File: config.mk
export PLATFORM = asap7
export DESIGN_NAME = spi_master_param
export DESIGN_NICKNAME = d
export VERILOG_FILES = /design/src/rtl/spi_pkg.sv /design/src/rtl/spi_clkgen.sv /design/src/rtl/spi_master_param.sv
export SDC_FILE = /design/constraint.sdc
export NUM_CORES = 1
export LEC_CHECK = 0
export ABC_CLOCK_PERIOD_IN_PS = 250
export BUFFER_PORTS_ARGS = -buffer_cell BUFx2_ASAP7_75t_R
export CORE_ASPECT_RATIO = 0.8
export CORE_MARGIN = 2
export CORE_UTILIZATION = 50
export CORNER = TC
export DETAILED_ROUTE_END_ITERATION = 10
export PLACE_DENSITY = 0.78
export SETUP_SLACK_MARGIN = 40.0
export SYNTH_ARGS = -nofsm -noshare
export SYNTH_HDL_FRONTEND = slang
export SYNTH_SLANG_ARGS = --single-unit
File: constraint.sdc
# times in ps, capacitances in fF
create_clock -name mclk -period 250 [get_ports mclk]
set_input_delay 50 -clock mclk [delete_from_list [all_inputs] [get_ports mclk]]
set_output_delay 50 -clock mclk [all_outputs]
set_load 0.5 [all_outputs]
File: src/rtl/spi_pkg.sv
// Shared types for the parametrised SPI master: FSM states, SPI mode encoding
// and the helpers that pick shift/sample edges from the latched mode.
package spi_pkg;

  typedef enum logic [1:0] {
    IDLE  = 2'd0,
    SETUP = 2'd1,
    XFER  = 2'd2,
    HOLD  = 2'd3
  } state_e;

  typedef struct packed {
    logic cpol;
    logic cpha;
  } spi_mode_t;

  localparam spi_mode_t MODE0 = '{cpol: 1'b0, cpha: 1'b0};
  localparam spi_mode_t MODE1 = '{cpol: 1'b0, cpha: 1'b1};
  localparam spi_mode_t MODE2 = '{cpol: 1'b1, cpha: 1'b0};
  localparam spi_mode_t MODE3 = '{cpol: 1'b1, cpha: 1'b1};

  // CPHA=0 samples on leading edges, CPHA=1 on trailing edges.
  function automatic logic sample_now(input spi_mode_t m, input logic lead, input logic trail);
    return m.cpha ? trail : lead;
  endfunction

  // CPHA=0 already presented the MSB at setup, so it shifts on trailing edges
  // except the last; CPHA=1 presents each bit on its leading edge.
  function automatic logic shift_now(input spi_mode_t m, input logic lead, input logic trail,
                                     input logic last);
    return m.cpha ? lead : (trail & ~last);
  endfunction

endpackage

File: src/rtl/spi_clkgen.sv
// SCLK timing for the SPI master: CLK_DIV half-period divider plus edge counter,
// producing leading/trailing edge strobes while edge counting is enabled.
module spi_clkgen
  import spi_pkg::*;
#(
  parameter int CLK_DIV = 2,
  parameter int EC_W    = 5
) (
  input  logic            mclk,
  input  logic            reset,
  input  logic            run,
  input  logic            count_en,
  output logic            tick,
  output logic            lead_edge,
  output logic            trail_edge,
  output logic [EC_W-1:0] edge_cnt
);

  localparam int CNT_W = (CLK_DIV > 1) ? $clog2(CLK_DIV) : 1;

  logic [CNT_W-1:0] div_cnt_r;
  logic [EC_W-1:0]  edge_cnt_r;

  assign tick       = run && (div_cnt_r == CNT_W'(CLK_DIV - 1));
  assign lead_edge  = tick && count_en && (edge_cnt_r[0] == 1'b0);
  assign trail_edge = tick && count_en && (edge_cnt_r[0] == 1'b1);
  assign edge_cnt   = edge_cnt_r;

  // Half-period divider and edge counter; both park at zero whenever not running.
  always_ff @(posedge mclk) begin
    if (reset || !run) begin
      div_cnt_r  <= {CNT_W{1'b0}};
      edge_cnt_r <= {EC_W{1'b0}};
    end else begin
      if (tick) begin
        div_cnt_r <= {CNT_W{1'b0}};
      end else begin
        div_cnt_r <= div_cnt_r + CNT_W'(1);
      end
      if (tick && count_en) begin
        edge_cnt_r <= edge_cnt_r + EC_W'(1);
      end else begin
        edge_cnt_r <= edge_cnt_r;
      end
    end
  end

endmodule

File: src/rtl/spi_master_param.sv
// Parametrised SPI master (width, divider, four modes, NUM_SS chip selects, rx
// valid/overrun). Optional SPI_LOOPBACK_EN adds a loopback input routing mosi to rx.
module spi_master_param
  import spi_pkg::*;
#(
  parameter int DATA_W  = 8,
  parameter int CLK_DIV = 2,
  parameter int NUM_SS  = 1,
  parameter int SS_W    = (NUM_SS > 1) ? $clog2(NUM_SS) : 1
) (
  input  logic              mclk,
  input  logic              reset,
  input  logic              load,
  input  logic              start,
  input  logic              read,
  input  logic [1:0]        mode,
  input  logic [SS_W-1:0]   ss_sel,
  input  logic [DATA_W-1:0] data_in,
  output logic [DATA_W-1:0] data_out,
  output logic              busy,
  output logic              done,
  output logic              rx_valid,
  output logic              overrun,
  output logic              sclk,
  output logic              mosi,
  input  logic              miso,
`ifdef SPI_LOOPBACK_EN
  input  logic              loopback,
`endif
  output logic [NUM_SS-1:0] cs_n
);

  localparam int EDGES = 2 * DATA_W;
  localparam int EC_W  = $clog2(EDGES + 1);

  state_e            state_r, state_n_s;
  spi_mode_t         mode_r;
  logic [DATA_W-1:0] tx_hold_r, tx_sh_r, rx_sh_r, data_out_r, tx_word_s;
  logic [NUM_SS-1:0] cs_n_r;
  logic              busy_r, done_r, rx_valid_r, overrun_r, sclk_r, mosi_r;
  logic              tick_s, lead_s, trail_s, last_s, accept_s, cmpl_s, rx_bit_s;
  logic [EC_W-1:0]   edge_cnt_s;

  spi_clkgen #(
    .CLK_DIV (CLK_DIV),
    .EC_W    (EC_W)
  ) u_clkgen (
    .mclk       (mclk),
    .reset      (reset),
    .run        (state_r != IDLE),
    .count_en   (state_r == XFER),
    .tick       (tick_s),
    .lead_edge  (lead_s),
    .trail_edge (trail_s),
    .edge_cnt   (edge_cnt_s)
  );

  // Out-of-range chip selects never leave IDLE.
  assign accept_s  = (state_r == IDLE) && start && ({1'b0, ss_sel} < (SS_W + 1)'(NUM_SS));
  assign cmpl_s    = (state_r == HOLD) && tick_s;
  assign last_s    = trail_s && (edge_cnt_s == EC_W'(EDGES - 1));
  assign tx_word_s = load ? data_in : tx_hold_r;

`ifdef SPI_LOOPBACK_EN
  logic lb_r;
  assign rx_bit_s = lb_r ? mosi_r : miso;

  // Loopback select is latched with the rest of the transfer configuration.
  always_ff @(posedge mclk) begin
    if (reset) begin
      lb_r <= 1'b0;
    end else if (accept_s) begin
      lb_r <= loopback;
    end
  end
`else
  assign rx_bit_s = miso;
`endif

  // FSM state register.
  always_ff @(posedge mclk) begin
    if (reset) begin
      state_r <= IDLE;
    end else begin
      state_r <= state_n_s;
    end
  end

  // FSM next-state: each phase ends on a divider tick, XFER on its final edge.
  always_comb begin
    state_n_s = state_r;
    case (state_r)
      IDLE:    if (accept_s) state_n_s = SETUP; else state_n_s = IDLE;
      SETUP:   if (tick_s)   state_n_s = XFER;  else state_n_s = SETUP;
      XFER:    if (last_s)   state_n_s = HOLD;  else state_n_s = XFER;
      HOLD:    if (tick_s)   state_n_s = IDLE;  else state_n_s = HOLD;
      default: state_n_s = IDLE;
    endcase
  end

  // Transfer datapath: TX hold, shift registers, pins and completion outputs.
  always_ff @(posedge mclk) begin
    if (reset) begin
      tx_hold_r  <= {DATA_W{1'b0}};
      tx_sh_r    <= {DATA_W{1'b0}};
      rx_sh_r    <= {DATA_W{1'b0}};
      data_out_r <= {DATA_W{1'b0}};
      mode_r     <= MODE0;
      cs_n_r     <= {NUM_SS{1'b1}};
      sclk_r     <= 1'b0;
      mosi_r     <= 1'b0;
      busy_r     <= 1'b0;
      done_r     <= 1'b0;
    end else begin
      done_r <= cmpl_s;
      busy_r <= (state_n_s != IDLE);
      if (load && (state_r == IDLE)) begin
        tx_hold_r <= data_in;
      end
      if (accept_s) begin
        mode_r  <= spi_mode_t'(mode);
        cs_n_r  <= ~(NUM_SS'(1'b1) << ss_sel);
        sclk_r  <= mode[1];
        tx_sh_r <= mode[0] ? tx_word_s : (tx_word_s << 1);
        mosi_r  <= mode[0] ? 1'b0 : tx_word_s[DATA_W-1];
        rx_sh_r <= {DATA_W{1'b0}};
      end else if (cmpl_s) begin
        cs_n_r     <= {NUM_SS{1'b1}};
        mosi_r     <= 1'b0;
        data_out_r <= rx_sh_r;
      end else if (state_r == XFER) begin
        if (tick_s) begin
          sclk_r <= ~sclk_r;
        end
        if (shift_now(mode_r, lead_s, trail_s, last_s)) begin
          mosi_r  <= tx_sh_r[DATA_W-1];
          tx_sh_r <= tx_sh_r << 1;
        end
        if (sample_now(mode_r, lead_s, trail_s)) begin
          rx_sh_r <= {rx_sh_r[DATA_W-2:0], rx_bit_s};
        end
      end
    end
  end

  // Sticky receive status; a read coinciding with completion cannot clear the new word.
  always_ff @(posedge mclk) begin
    if (reset) begin
      rx_valid_r <= 1'b0;
      overrun_r  <= 1'b0;
    end else if (cmpl_s) begin
      rx_valid_r <= 1'b1;
      if (rx_valid_r && !read) begin
        overrun_r <= 1'b1;
      end
    end else if (read) begin
      rx_valid_r <= 1'b0;
      overrun_r  <= 1'b0;
    end
  end

  assign data_out = data_out_r;
  assign busy     = busy_r;
  assign done     = done_r;
  assign rx_valid = rx_valid_r;
  assign overrun  = overrun_r;
  assign sclk     = sclk_r;
  assign mosi     = mosi_r;
  assign cs_n     = cs_n_r;

endmodule

==> results of run 1 <==
registers in the layout, indices dropped and copies added, names as in the netlist, 2 cells and up:
register           cells
rx_sh_r                8
state_r                2
tx_hold_r              8
u_clkgen.edge_cnt      5
data_out               8
tx_sh_r                8
layer usage:
metal  vias up  track usage, %
M4          20           2.608
M7           -               0
M6           0               0
M5           0           1.103
M2        1283           11.54
M3         108           9.349
M1         972               -
placed cells by master (no fill, tap or decap), types with 7 or more instances in the layout:
cell type	synthesis	layout
NAND2x1	37	34
BUFx6f	2	7
AND2x2	10	8
INVx1	40	39
OA21x2	8	8
AO221x1	7	7
BUFx2	10	37
OR3x1	12	12
NOR2x1	11	10
OA211x2	33	33
AO21x1	11	11
BUFx3	0	17
DFFHQNx1	48	46
worst paths after layout:
kind,startpoint,endpoint,slack [ps],depth (start not counted)
worst min register to register,tx_sh_r[7]$_SDFFE_PP0P_,mosi$_SDFFE_PP0P_,64,2
worst max-delay path,state_r[1]$_SDFF_PP0_,sclk$_SDFFE_PP0P_,9,6
worst max register to register,state_r[1]$_SDFF_PP0_,sclk$_SDFFE_PP0P_,9,6
worst min-delay path,reset,overrun$_SDFFE_PP0P_,7,2
final cells by class:
| type | instances | area, um^2 | share of cell area (%) |
|---|---|---|---|
| sequential | 48 | 14.03 | 35.52 |
| clock inverter | 2 | 0.1458 | 0.3693 |
| tap | 52 | 1.516 | 3.840 |
| multi-input combinational | 159 | 16.74 | 42.39 |
| clock buffer | 5 | 0.3645 | 0.9232 |
| timing repair buffer | 56 | 4.841 | 12.26 |
| inverter | 41 | 1.852 | 4.690 |
worst max-delay path, cell delays in order (launching register included):
cell,delay [ps]
DFFHQNx2,74
BUFx6f,23
AND4x2,54
BUFx3,27
AND2x4,17
AO21x1,14
AND2x2,19
through the flow:
step / setup TNS [ps] / total power, W / instance area, um^2
3_5_place_dp: 0 / 0.0003068 / 36.73
3_3_place_gp: 0 / 0.0003063 / 36.73
4_1_cts: 0 / 0.0003972 / 38.48
2_1_floorplan: -9.299 / 0.0002963 / 33.21
5_1_grt: 0 / 0.0004094 / 39.48
6_report: 0 / 0.0003993 / 39.48
where the power goes:
group / internal, W / switching (W) / total (W)
logic: 0.0000332 / 0.0000286 / 0.0000618
registers: 0.000236 / 0.00000589 / 0.000242
clock network: 0.0000240 / 0.0000715 / 0.0000955
total: 0.000293 / 0.000106 / 0.000399
what timing repair did:
item / CTS / global route
gates resized for setup: 11 / 6
setup buffers: 7 / 6
setup endpoints to repair: 41 / 42
pin swaps: 8 / 5
gates cloned: 1 / 2
hold buffers: 0 / 0
kinds of logic after synthesis:
group	after synthesis
buffers and inverters	53
AND/OR/NAND/NOR	88
flip-flops	48
XOR/XNOR	5
AO/OA/AOI/OAI	64
==> flow_summary.toml, run 1 <==
[detailed_routing]
drt-m2-wl_um = 261
vias_per_cell = 6.565
wl_m4_um = 66
highest_layer = "M5"
ant_nets = 0
drc = 0
wl_per_cell_um = 1.686
drtIter0Drc = 97
vias = 2383
wl_um = 612
firstDrtPassIters = 4
wl_m3_um = 272

[placement]
hpwl_um = 434.2
placed_cells = 340
post-place-ws_ps = 1.180
portBuffers = 31
place.gp.congestion = 0.5509

[die]
ios = 32
dieHeight_um = 11.25
dieArea_um2 = 147.0
dieWidth_um = 13.06
initial_utilization_pct = 52.22
rows = 26
core-area_um2 = 62.93

[timing]
worst_pin_slew_ps = 72.01
finalSetupViolations = 0
fmax_ghz = 4.154
whs_ps = 6.857
hold_viol = 0
min_period_ps = 240.8
final_max_slew_viol_count = 0
layout_setup_ws_ps = 9.250
rsz0062_at_grt = "true"
clock-skew-final_ps = 7.188
slew_headroom_pct = 77.50
period_share_pct = 96.30

[yosys]
synth.cell_area_um2 = 32.86
ys_seq_elements = 48
synth_compound_area_share_pct = 22.36
synth_ff_type = "DFFHQNx1"
yosys.cell_count.top_type = "DFFHQNx1"
avgSynthCellArea_um2 = 0.1274
synth_comb_area_leader = "simple AND/OR/NAND/NOR gates"
syn_nets = 275
synth-seq-area-share_pct = 42.59
synth_cell_types = 23
postSynth.asyncResetShare_pct = 0
synth_top_area_share_pct = 42.59
synthSimpleGateAreaFrac_pct = 23.96
synthXorXnorAreaFrac_pct = 2.440
synthCells = 258
synth_area_leaders = "DFFHQNx1, OA211x2, NAND2x1, INVx1, OR3x1"
synth_common_cells = "DFFHQNx1, INVx1, NAND2x1"
synth_fa_ha_area_share_pct = 0
synth_warnings = 1
synth_top_cell_by_area = "DFFHQNx1"

[global_route]
grt.total_usage_pct = 5.044
overflow = 0
grt_pass1_wl_um = 978
grt_pass1_vias = 2149
grt_max_degree = 17

[finish]
nets = 328
nFillCells = 308
fin_cells = 363
area_growth_syn_to_layout_pct = 20.14
fin_util_pct = 62.74
insertedDiodeCount = 0
drive_gt1_share_pct = 43.41

[min_path]
worst_hold_path_type = "in -> reg"

[flow_run]
maxCapViolCount = 0

[cts]
cts_buffers = 5
clock_latency_ps = 58
cts-root-buf = "BUFx2"
clkTransAtPathRegs_ps = 45
cts.sinks = 48
cts_buffer_depth = 2
htree_num_levels = 2
cts_tree = "done"

[setup_path]
arrival_ps = 287
worstPathRequired_ps = 296
critPathLaunchType = "flop"
path_class = "reg -> reg"
worst_setup_path_end_kind = "flop"
critPathMaxFanout = 11

[pwr]
pwr_density_cell_nw_per_um2 = 10110
p_leak_nw = 38.75
vdd_ir_drop_max_uv = 2808

[status]
status = "completed"
(Power assumes the default switching activity.)
==> run 2: changes to the inputs <==
--- a/config.mk
+++ b/config.mk
@@ -8,7 +8,7 @@
 export ABC_CLOCK_PERIOD_IN_PS = 250
 export BUFFER_PORTS_ARGS = -buffer_cell BUFx2_ASAP7_75t_R
 export CORE_ASPECT_RATIO = 0.8
-export CORE_MARGIN = 2
+export CORE_MARGIN = 2.5
 export CORE_UTILIZATION = 50
 export CORNER = TC
 export DETAILED_ROUTE_END_ITERATION = 10
==> constraint.sdc (replaced) <==
# times in ps, capacitances in fF
create_clock -name mclk -period 250 [get_ports mclk]
set_input_delay 75 -clock mclk [delete_from_list [all_inputs] [get_ports mclk]]
set_output_delay 75 -clock mclk [all_outputs]
set_load 0.5 [all_outputs]
==> flow_summary.toml, run 2 (synthesized netlist as in run 1, its figures left out) <==
[status]
status = "completed"

[finish]
fin_area_um2 = 40.91
nFillCells = 325
insertedDiodeCount = 0
fin_util_pct = 64.62
mostFrequentLayoutCell = "BUFx3"
area_growth_syn_to_layout_pct = 24.49
nets = 341
final_cell_mix = "BUFx3, DFFHQNx1, INVx1"
drive_gt1_share_pct = 46.46

[setup_path]
crit_start = "state_r[0]$_SDFF_PP0_"
r2r_end = "tx_sh_r[5]$_SDFFE_PP0P_"
worstPathRequired_ps = 295
rr_startpoint = "state_r[0]$_SDFF_PP0_"
r2r_cells = 5
critPathMaxFanout = 6
critPathLaunchType = "flop"
path_class = "reg -> reg"
arrival_ps = 281
endpoint = "tx_sh_r[5]$_SDFFE_PP0P_"
worst_setup_path_end_kind = "flop"
ff2ff_setup_slack_ps = 14

[timing]
finalSetupViolations = 0
clock-skew-final_ps = 8.117
min_period_ps = 235.5
hold_viol = 0
rsz0062_at_grt = "true"
worst_pin_slew_ps = 70.33
slew_headroom_pct = 78.02
setup_tns_ps = 0
final_max_slew_viol_count = 0
period_share_pct = 94.20
fmax_ghz = 4.246

[detailed_routing]
vias_per_cell = 6.477
wl_um = 639
drtIter0Drc = 76
vias = 2442
wl_per_cell_um = 1.695
drc = 0
firstDrtPassIters = 4
ant_nets = 0

[cts]
cts_tree = "done"
clkTransAtPathRegs_ps = 49
postCtsHoldBufs = 0
htree_num_levels = 2
cts.sinks = 48
cts_buffers = 5
clock_latency_ps = 59
cts_buffer_depth = 2
cts-root-buf = "BUFx2"

[die]
dieHeight_um = 12.25
initial_utilization_pct = 51.91
core-area_um2 = 63.31
rows = 26
ios = 32
dieArea_um2 = 172.3
dieWidth_um = 14.06

[min_path]
worst_hold_path_type = "in -> reg"
whs_path_depth = 3
min-delay-start = "read"

[placement]
place_area_um2 = 37.59
hpwl_um = 447.5
portBuffers = 31
place.gp.congestion = 0.5329

[pwr]
p_leak_nw = 41.98
vdd_ir_drop_max_uv = 2823
pwr_density_cell_nw_per_um2 = 10180

[global_route]
overflow = 0
grt_pass1_wl_um = 995
grt.total_usage_pct = 4.379
grt_max_degree = 17
grt_pass1_vias = 2190

[flow_run]
maxCapViolCount = 0
run 2: worst min-delay path by stage:
stage / end
after global routing: overrun$_SDFFE_PP0P_
after CTS: overrun$_SDFFE_PP0P_
after detailed placement: mosi$_SDFFE_PP0P_
after global placement: mosi$_SDFFE_PP0P_
after floorplan: mosi$_SDFFE_PP0P_
final: overrun$_SDFFE_PP0P_
run 2: layout make-up:
cell class	instances	area [um^2]	area share, %
Inverter	41	1.925	4.704
Clock buffer	6	0.4811	1.176
Clock inverter	2	0.1750	0.4277
Timing Repair Buffer	71	6.313	15.43
Tap cell	52	1.516	3.706
Multi-Input combinational cell	157	16.49	40.31
Sequential cell	48	14.01	34.25
run 2: routing by layer:
layer	part of all wire [%]	wire length, um	up-vias	track usage, %
M3	44	284	122	7.972
M6	0	0	0	0
M2	42	271	1308	10.23
M7	0	0	-	0
M5	1.9	12	0	0.9859
M4	11	72	15	2.149
M1	-	-	997	-
run 2: repair_timing:
| item | in CTS | in global routing |
|---|---|---|
| setup endpoints to repair | 58 | 51 |
| pin swaps | 19 | 8 |
| setup buffers | 10 | 10 |
| gates cloned | 2 | 0 |
| resized for setup | 27 | 3 |
run 2: stage by stage:
step                      power (W)  cells  setup WS (ps)  hold WS, ps
final                     0.0004167    377          14.50        39.32
after CTS                 0.0004144    367          17.36        37.88
after floorplan           0.0002968    258         -7.399        63.71
after detailed placement  0.0003110    347         0.3031        65.57
after global placement    0.0003108    347          3.576        64.98
after global routing      0.0004278    377          7.193        36.04
run 2: worst max-delay path, stage by stage (launching register included):
cell      delay, ps
DFFHQNx2         88
AND4x2           37
BUFx6f           23
OR3x1            33
INVx1            11
AO221x1          28
run 2: power breakdown:
| part | leakage, nW | internal (W) | switching (W) |
|---|---|---|---|
| registers | 10.7 | 0.000236 | 0.00000567 |
| clock network | 0.682 | 0.0000322 | 0.0000775 |
| logic | 30.6 | 0.0000361 | 0.0000292 |
==> run 3: changes to the inputs <==
--- a/config.mk
+++ b/config.mk
@@ -5,14 +5,15 @@
 export SDC_FILE = /design/constraint.sdc
 export NUM_CORES = 1
 export LEC_CHECK = 0
-export ABC_CLOCK_PERIOD_IN_PS = 250
+export ABC_CLOCK_PERIOD_IN_PS = 300
 export BUFFER_PORTS_ARGS = -buffer_cell BUFx2_ASAP7_75t_R
 export CORE_ASPECT_RATIO = 0.8
 export CORE_MARGIN = 2.5
 export CORE_UTILIZATION = 50
 export CORNER = TC
 export DETAILED_ROUTE_END_ITERATION = 10
-export PLACE_DENSITY = 0.78
+export PLACE_DENSITY = 0.75
+export REMOVE_ABC_BUFFERS = 1
 export SETUP_SLACK_MARGIN = 40.0
 export SYNTH_ARGS = -nofsm -noshare
 export SYNTH_HDL_FRONTEND = slang
==> constraint.sdc (replaced) <==
# times in ps, capacitances in fF
create_clock -name mclk -period 300 [get_ports mclk]
set_input_delay 90 -clock mclk [delete_from_list [all_inputs] [get_ports mclk]]
set_output_delay 90 -clock mclk [all_outputs]
set_load 0.5 [all_outputs]
==> flow_summary.toml, run 3 (synthesized netlist as in run 1, its figures left out) <==
[die]
core-area_um2 = 63.31
ios = 32
rows = 26
dieHeight_um = 12.25
dieWidth_um = 14.06
initial_utilization_pct = 51.91
dieArea_um2 = 172.3

[cts]
cts_buffer_depth = 2
cts_tree = "done"
clkTransAtPathRegs_ps = 47
cts.sinks = 48
cts-root-buf = "BUFx2"
cts_buffers = 5
htree_num_levels = 2
postCtsHoldBufs = 0
clock_latency_ps = 59

[setup_path]
path_class = "reg -> reg"
worst_setup_path_end_kind = "flop"
r2r_cells = 5
critPathMaxFanout = 5
crit_path_frequent_cell = "OR4x1"
ff2ff_setup_slack_ps = 49
rr_startpoint = "state_r[0]$_SDFF_PP0_"
slowest_stage = "DFFHQNx2"
cpPeakStageDelay_ps = 75
path_cells = "INVx3, OR4x1, OR4x1, XNOR2x2, AND2x2"
critPathLaunchType = "flop"
arrival_ps = 298
worstPathRequired_ps = 347
r2r_end = "u_clkgen.edge_cnt[4]$_SDFFE_PP0P_"

[pwr]
p_leak_nw = 33.93
switching_share_pct = 27.74
internal_power_w = 0.0002439
clockPowerShare_pct = 26.7
pwr_density_cell_nw_per_um2 = 9088
combPwrFrac_pct = 13.6
vdd_ir_drop_max_uv = 2629
seq_power_share_pct = 59.7
p_sw_w = 0.00009364

[detailed_routing]
wl_per_cell_um = 1.684
ant_nets = 0
vias_per_cell = 6.507
drt-m2-wl_um = 264
wl_um = 581
firstDrtPassIters = 2
drtIter0Drc = 71
vias = 2245
wl_m3_um = 254
drc = 0
wl_m4_um = 47

[global_route]
grt_max_degree = 18
grt_pass1_wl_um = 946
grt_pass1_vias = 2035
overflow = 0
grt.total_usage_pct = 4.156

[min_path]
worst_hold_path_type = "in -> reg"
whs_path_depth = 3
min-delay-start = "read"
hold_end = "overrun$_SDFFE_PP0P_"

[timing]
hold_viol = 0
finalSetupViolations = 0
period_share_pct = 83.74
rsz0062_at_grt = "false"
min_period_ps = 251.2
slew_headroom_pct = 73.45
setup_tns_ps = 0
worst_pin_slew_ps = 84.97
fmax_ghz = 3.981
final_max_slew_viol_count = 0
clock-skew-final_ps = 6.773

[status]
status = "completed"

[finish]
insertedDiodeCount = 0
area_growth_syn_to_layout_pct = 13.04
nFillCells = 357
drive_gt1_share_pct = 38.23
final_cell_mix = "DFFHQNx1, INVx1, NAND2x1"
fin_util_pct = 58.68
nets = 309
mostFrequentLayoutCell = "DFFHQNx1"

[placement]
place.gp.congestion = 0.5265
portBuffers = 31
hpwl_um = 437.7

[flow_run]
maxCapViolCount = 0
-- run 3: cell types whose count changed in the layout (fill, tap and decap cells not counted), sizes merged --
cell	delta
BUF	-33
INV	+1
-- run 3: repair_timing --
| action | in CTS | in global routing |
|---|---|---|
| setup buffers | 2 | 0 |
| resized for setup | 1 | 3 |
| pin swaps | 0 | 0 |
| setup endpoints to repair | 2 | 1 |
-- run 3: layout make-up --
type	instances	area (um^2)	share of cell area [%]
multi-input combinational	157	16.02	43.13
sequential	48	14.04	37.79
timing repair buffer	39	3.106	8.360
inverter	41	1.823	4.906
tap	52	1.516	4.082
clock buffer	5	0.3645	0.9812
clock inverter	3	0.2770	0.7457
-- run 3: power groups by stage --
| stage | clock (W) | sequential [W] | combinational, W |
|---|---|---|---|
| 2_1_floorplan | 0 | 0.000210 | 0.0000320 |
| 3_3_place_gp | 0 | 0.000210 | 0.0000440 |
| 3_5_place_dp | 0 | 0.000210 | 0.0000444 |
| 4_1_cts | 0.0000917 | 0.000201 | 0.0000462 |
| 5_1_grt | 0.0000977 | 0.000202 | 0.0000485 |
| 6_report | 0.0000902 | 0.000201 | 0.0000459 |
-- run 3: layer usage --
layer / GRT usage [%] / up-vias / share of wire [%]
M5: 1.080 / 0 / 2.6
M1: - / 933 / -
M7: 0 / - / 0
M6: 0 / 0 / 0
M3: 7.465 / 88 / 44
M2: 9.953 / 1207 / 45
M4: 1.756 / 17 / 8.1
-- run 3: how the worst max path moves through the flow --
| stage | startpoint | end | slack, ps |
|---|---|---|---|
| floorplan | u_clkgen.div_cnt_r$_SDFF_PP0_ | mosi$_SDFFE_PP0P_ | 17 |
| global placement | load | tx_sh_r[3]$_SDFFE_PP0P_ | 15 |
| detailed placement | load | tx_sh_r[3]$_SDFFE_PP0P_ | 10 |
| CTS | state_r[1]$_SDFF_PP0_ | mosi$_SDFFE_PP0P_ | 50 |
| global route | state_r[1]$_SDFF_PP0_ | mosi$_SDFFE_PP0P_ | 43 |
| finish | state_r[0]$_SDFF_PP0_ | u_clkgen.edge_cnt[4]$_SDFFE_PP0P_ | 49 |
-- run 3: metrics by stage --
stage          instance area [um^2]  hold WS [ps]  total power (W)  setup slack [ps]  std cells
5_1_grt                       37.15         49.66        0.0003482             43.14        345
2_1_floorplan                 31.84         63.67        0.0002419             17.38        246
6_report                      37.15         53.09        0.0003376             48.79        345
3_5_place_dp                  36.20         66.48        0.0002549             9.835        335
4_1_cts                       37.09         52.03        0.0003394             50.37        345
3_3_place_gp                  36.20         65.27        0.0002545             14.57        335
-- run 3: critical path: cells and delay by family, from the launching register on --
kind,cells,cell delay [ps]
AND/OR/NAND/NOR,3,120
flip-flops,1,75
XOR/XNOR,1,31
buffers and inverters,1,12
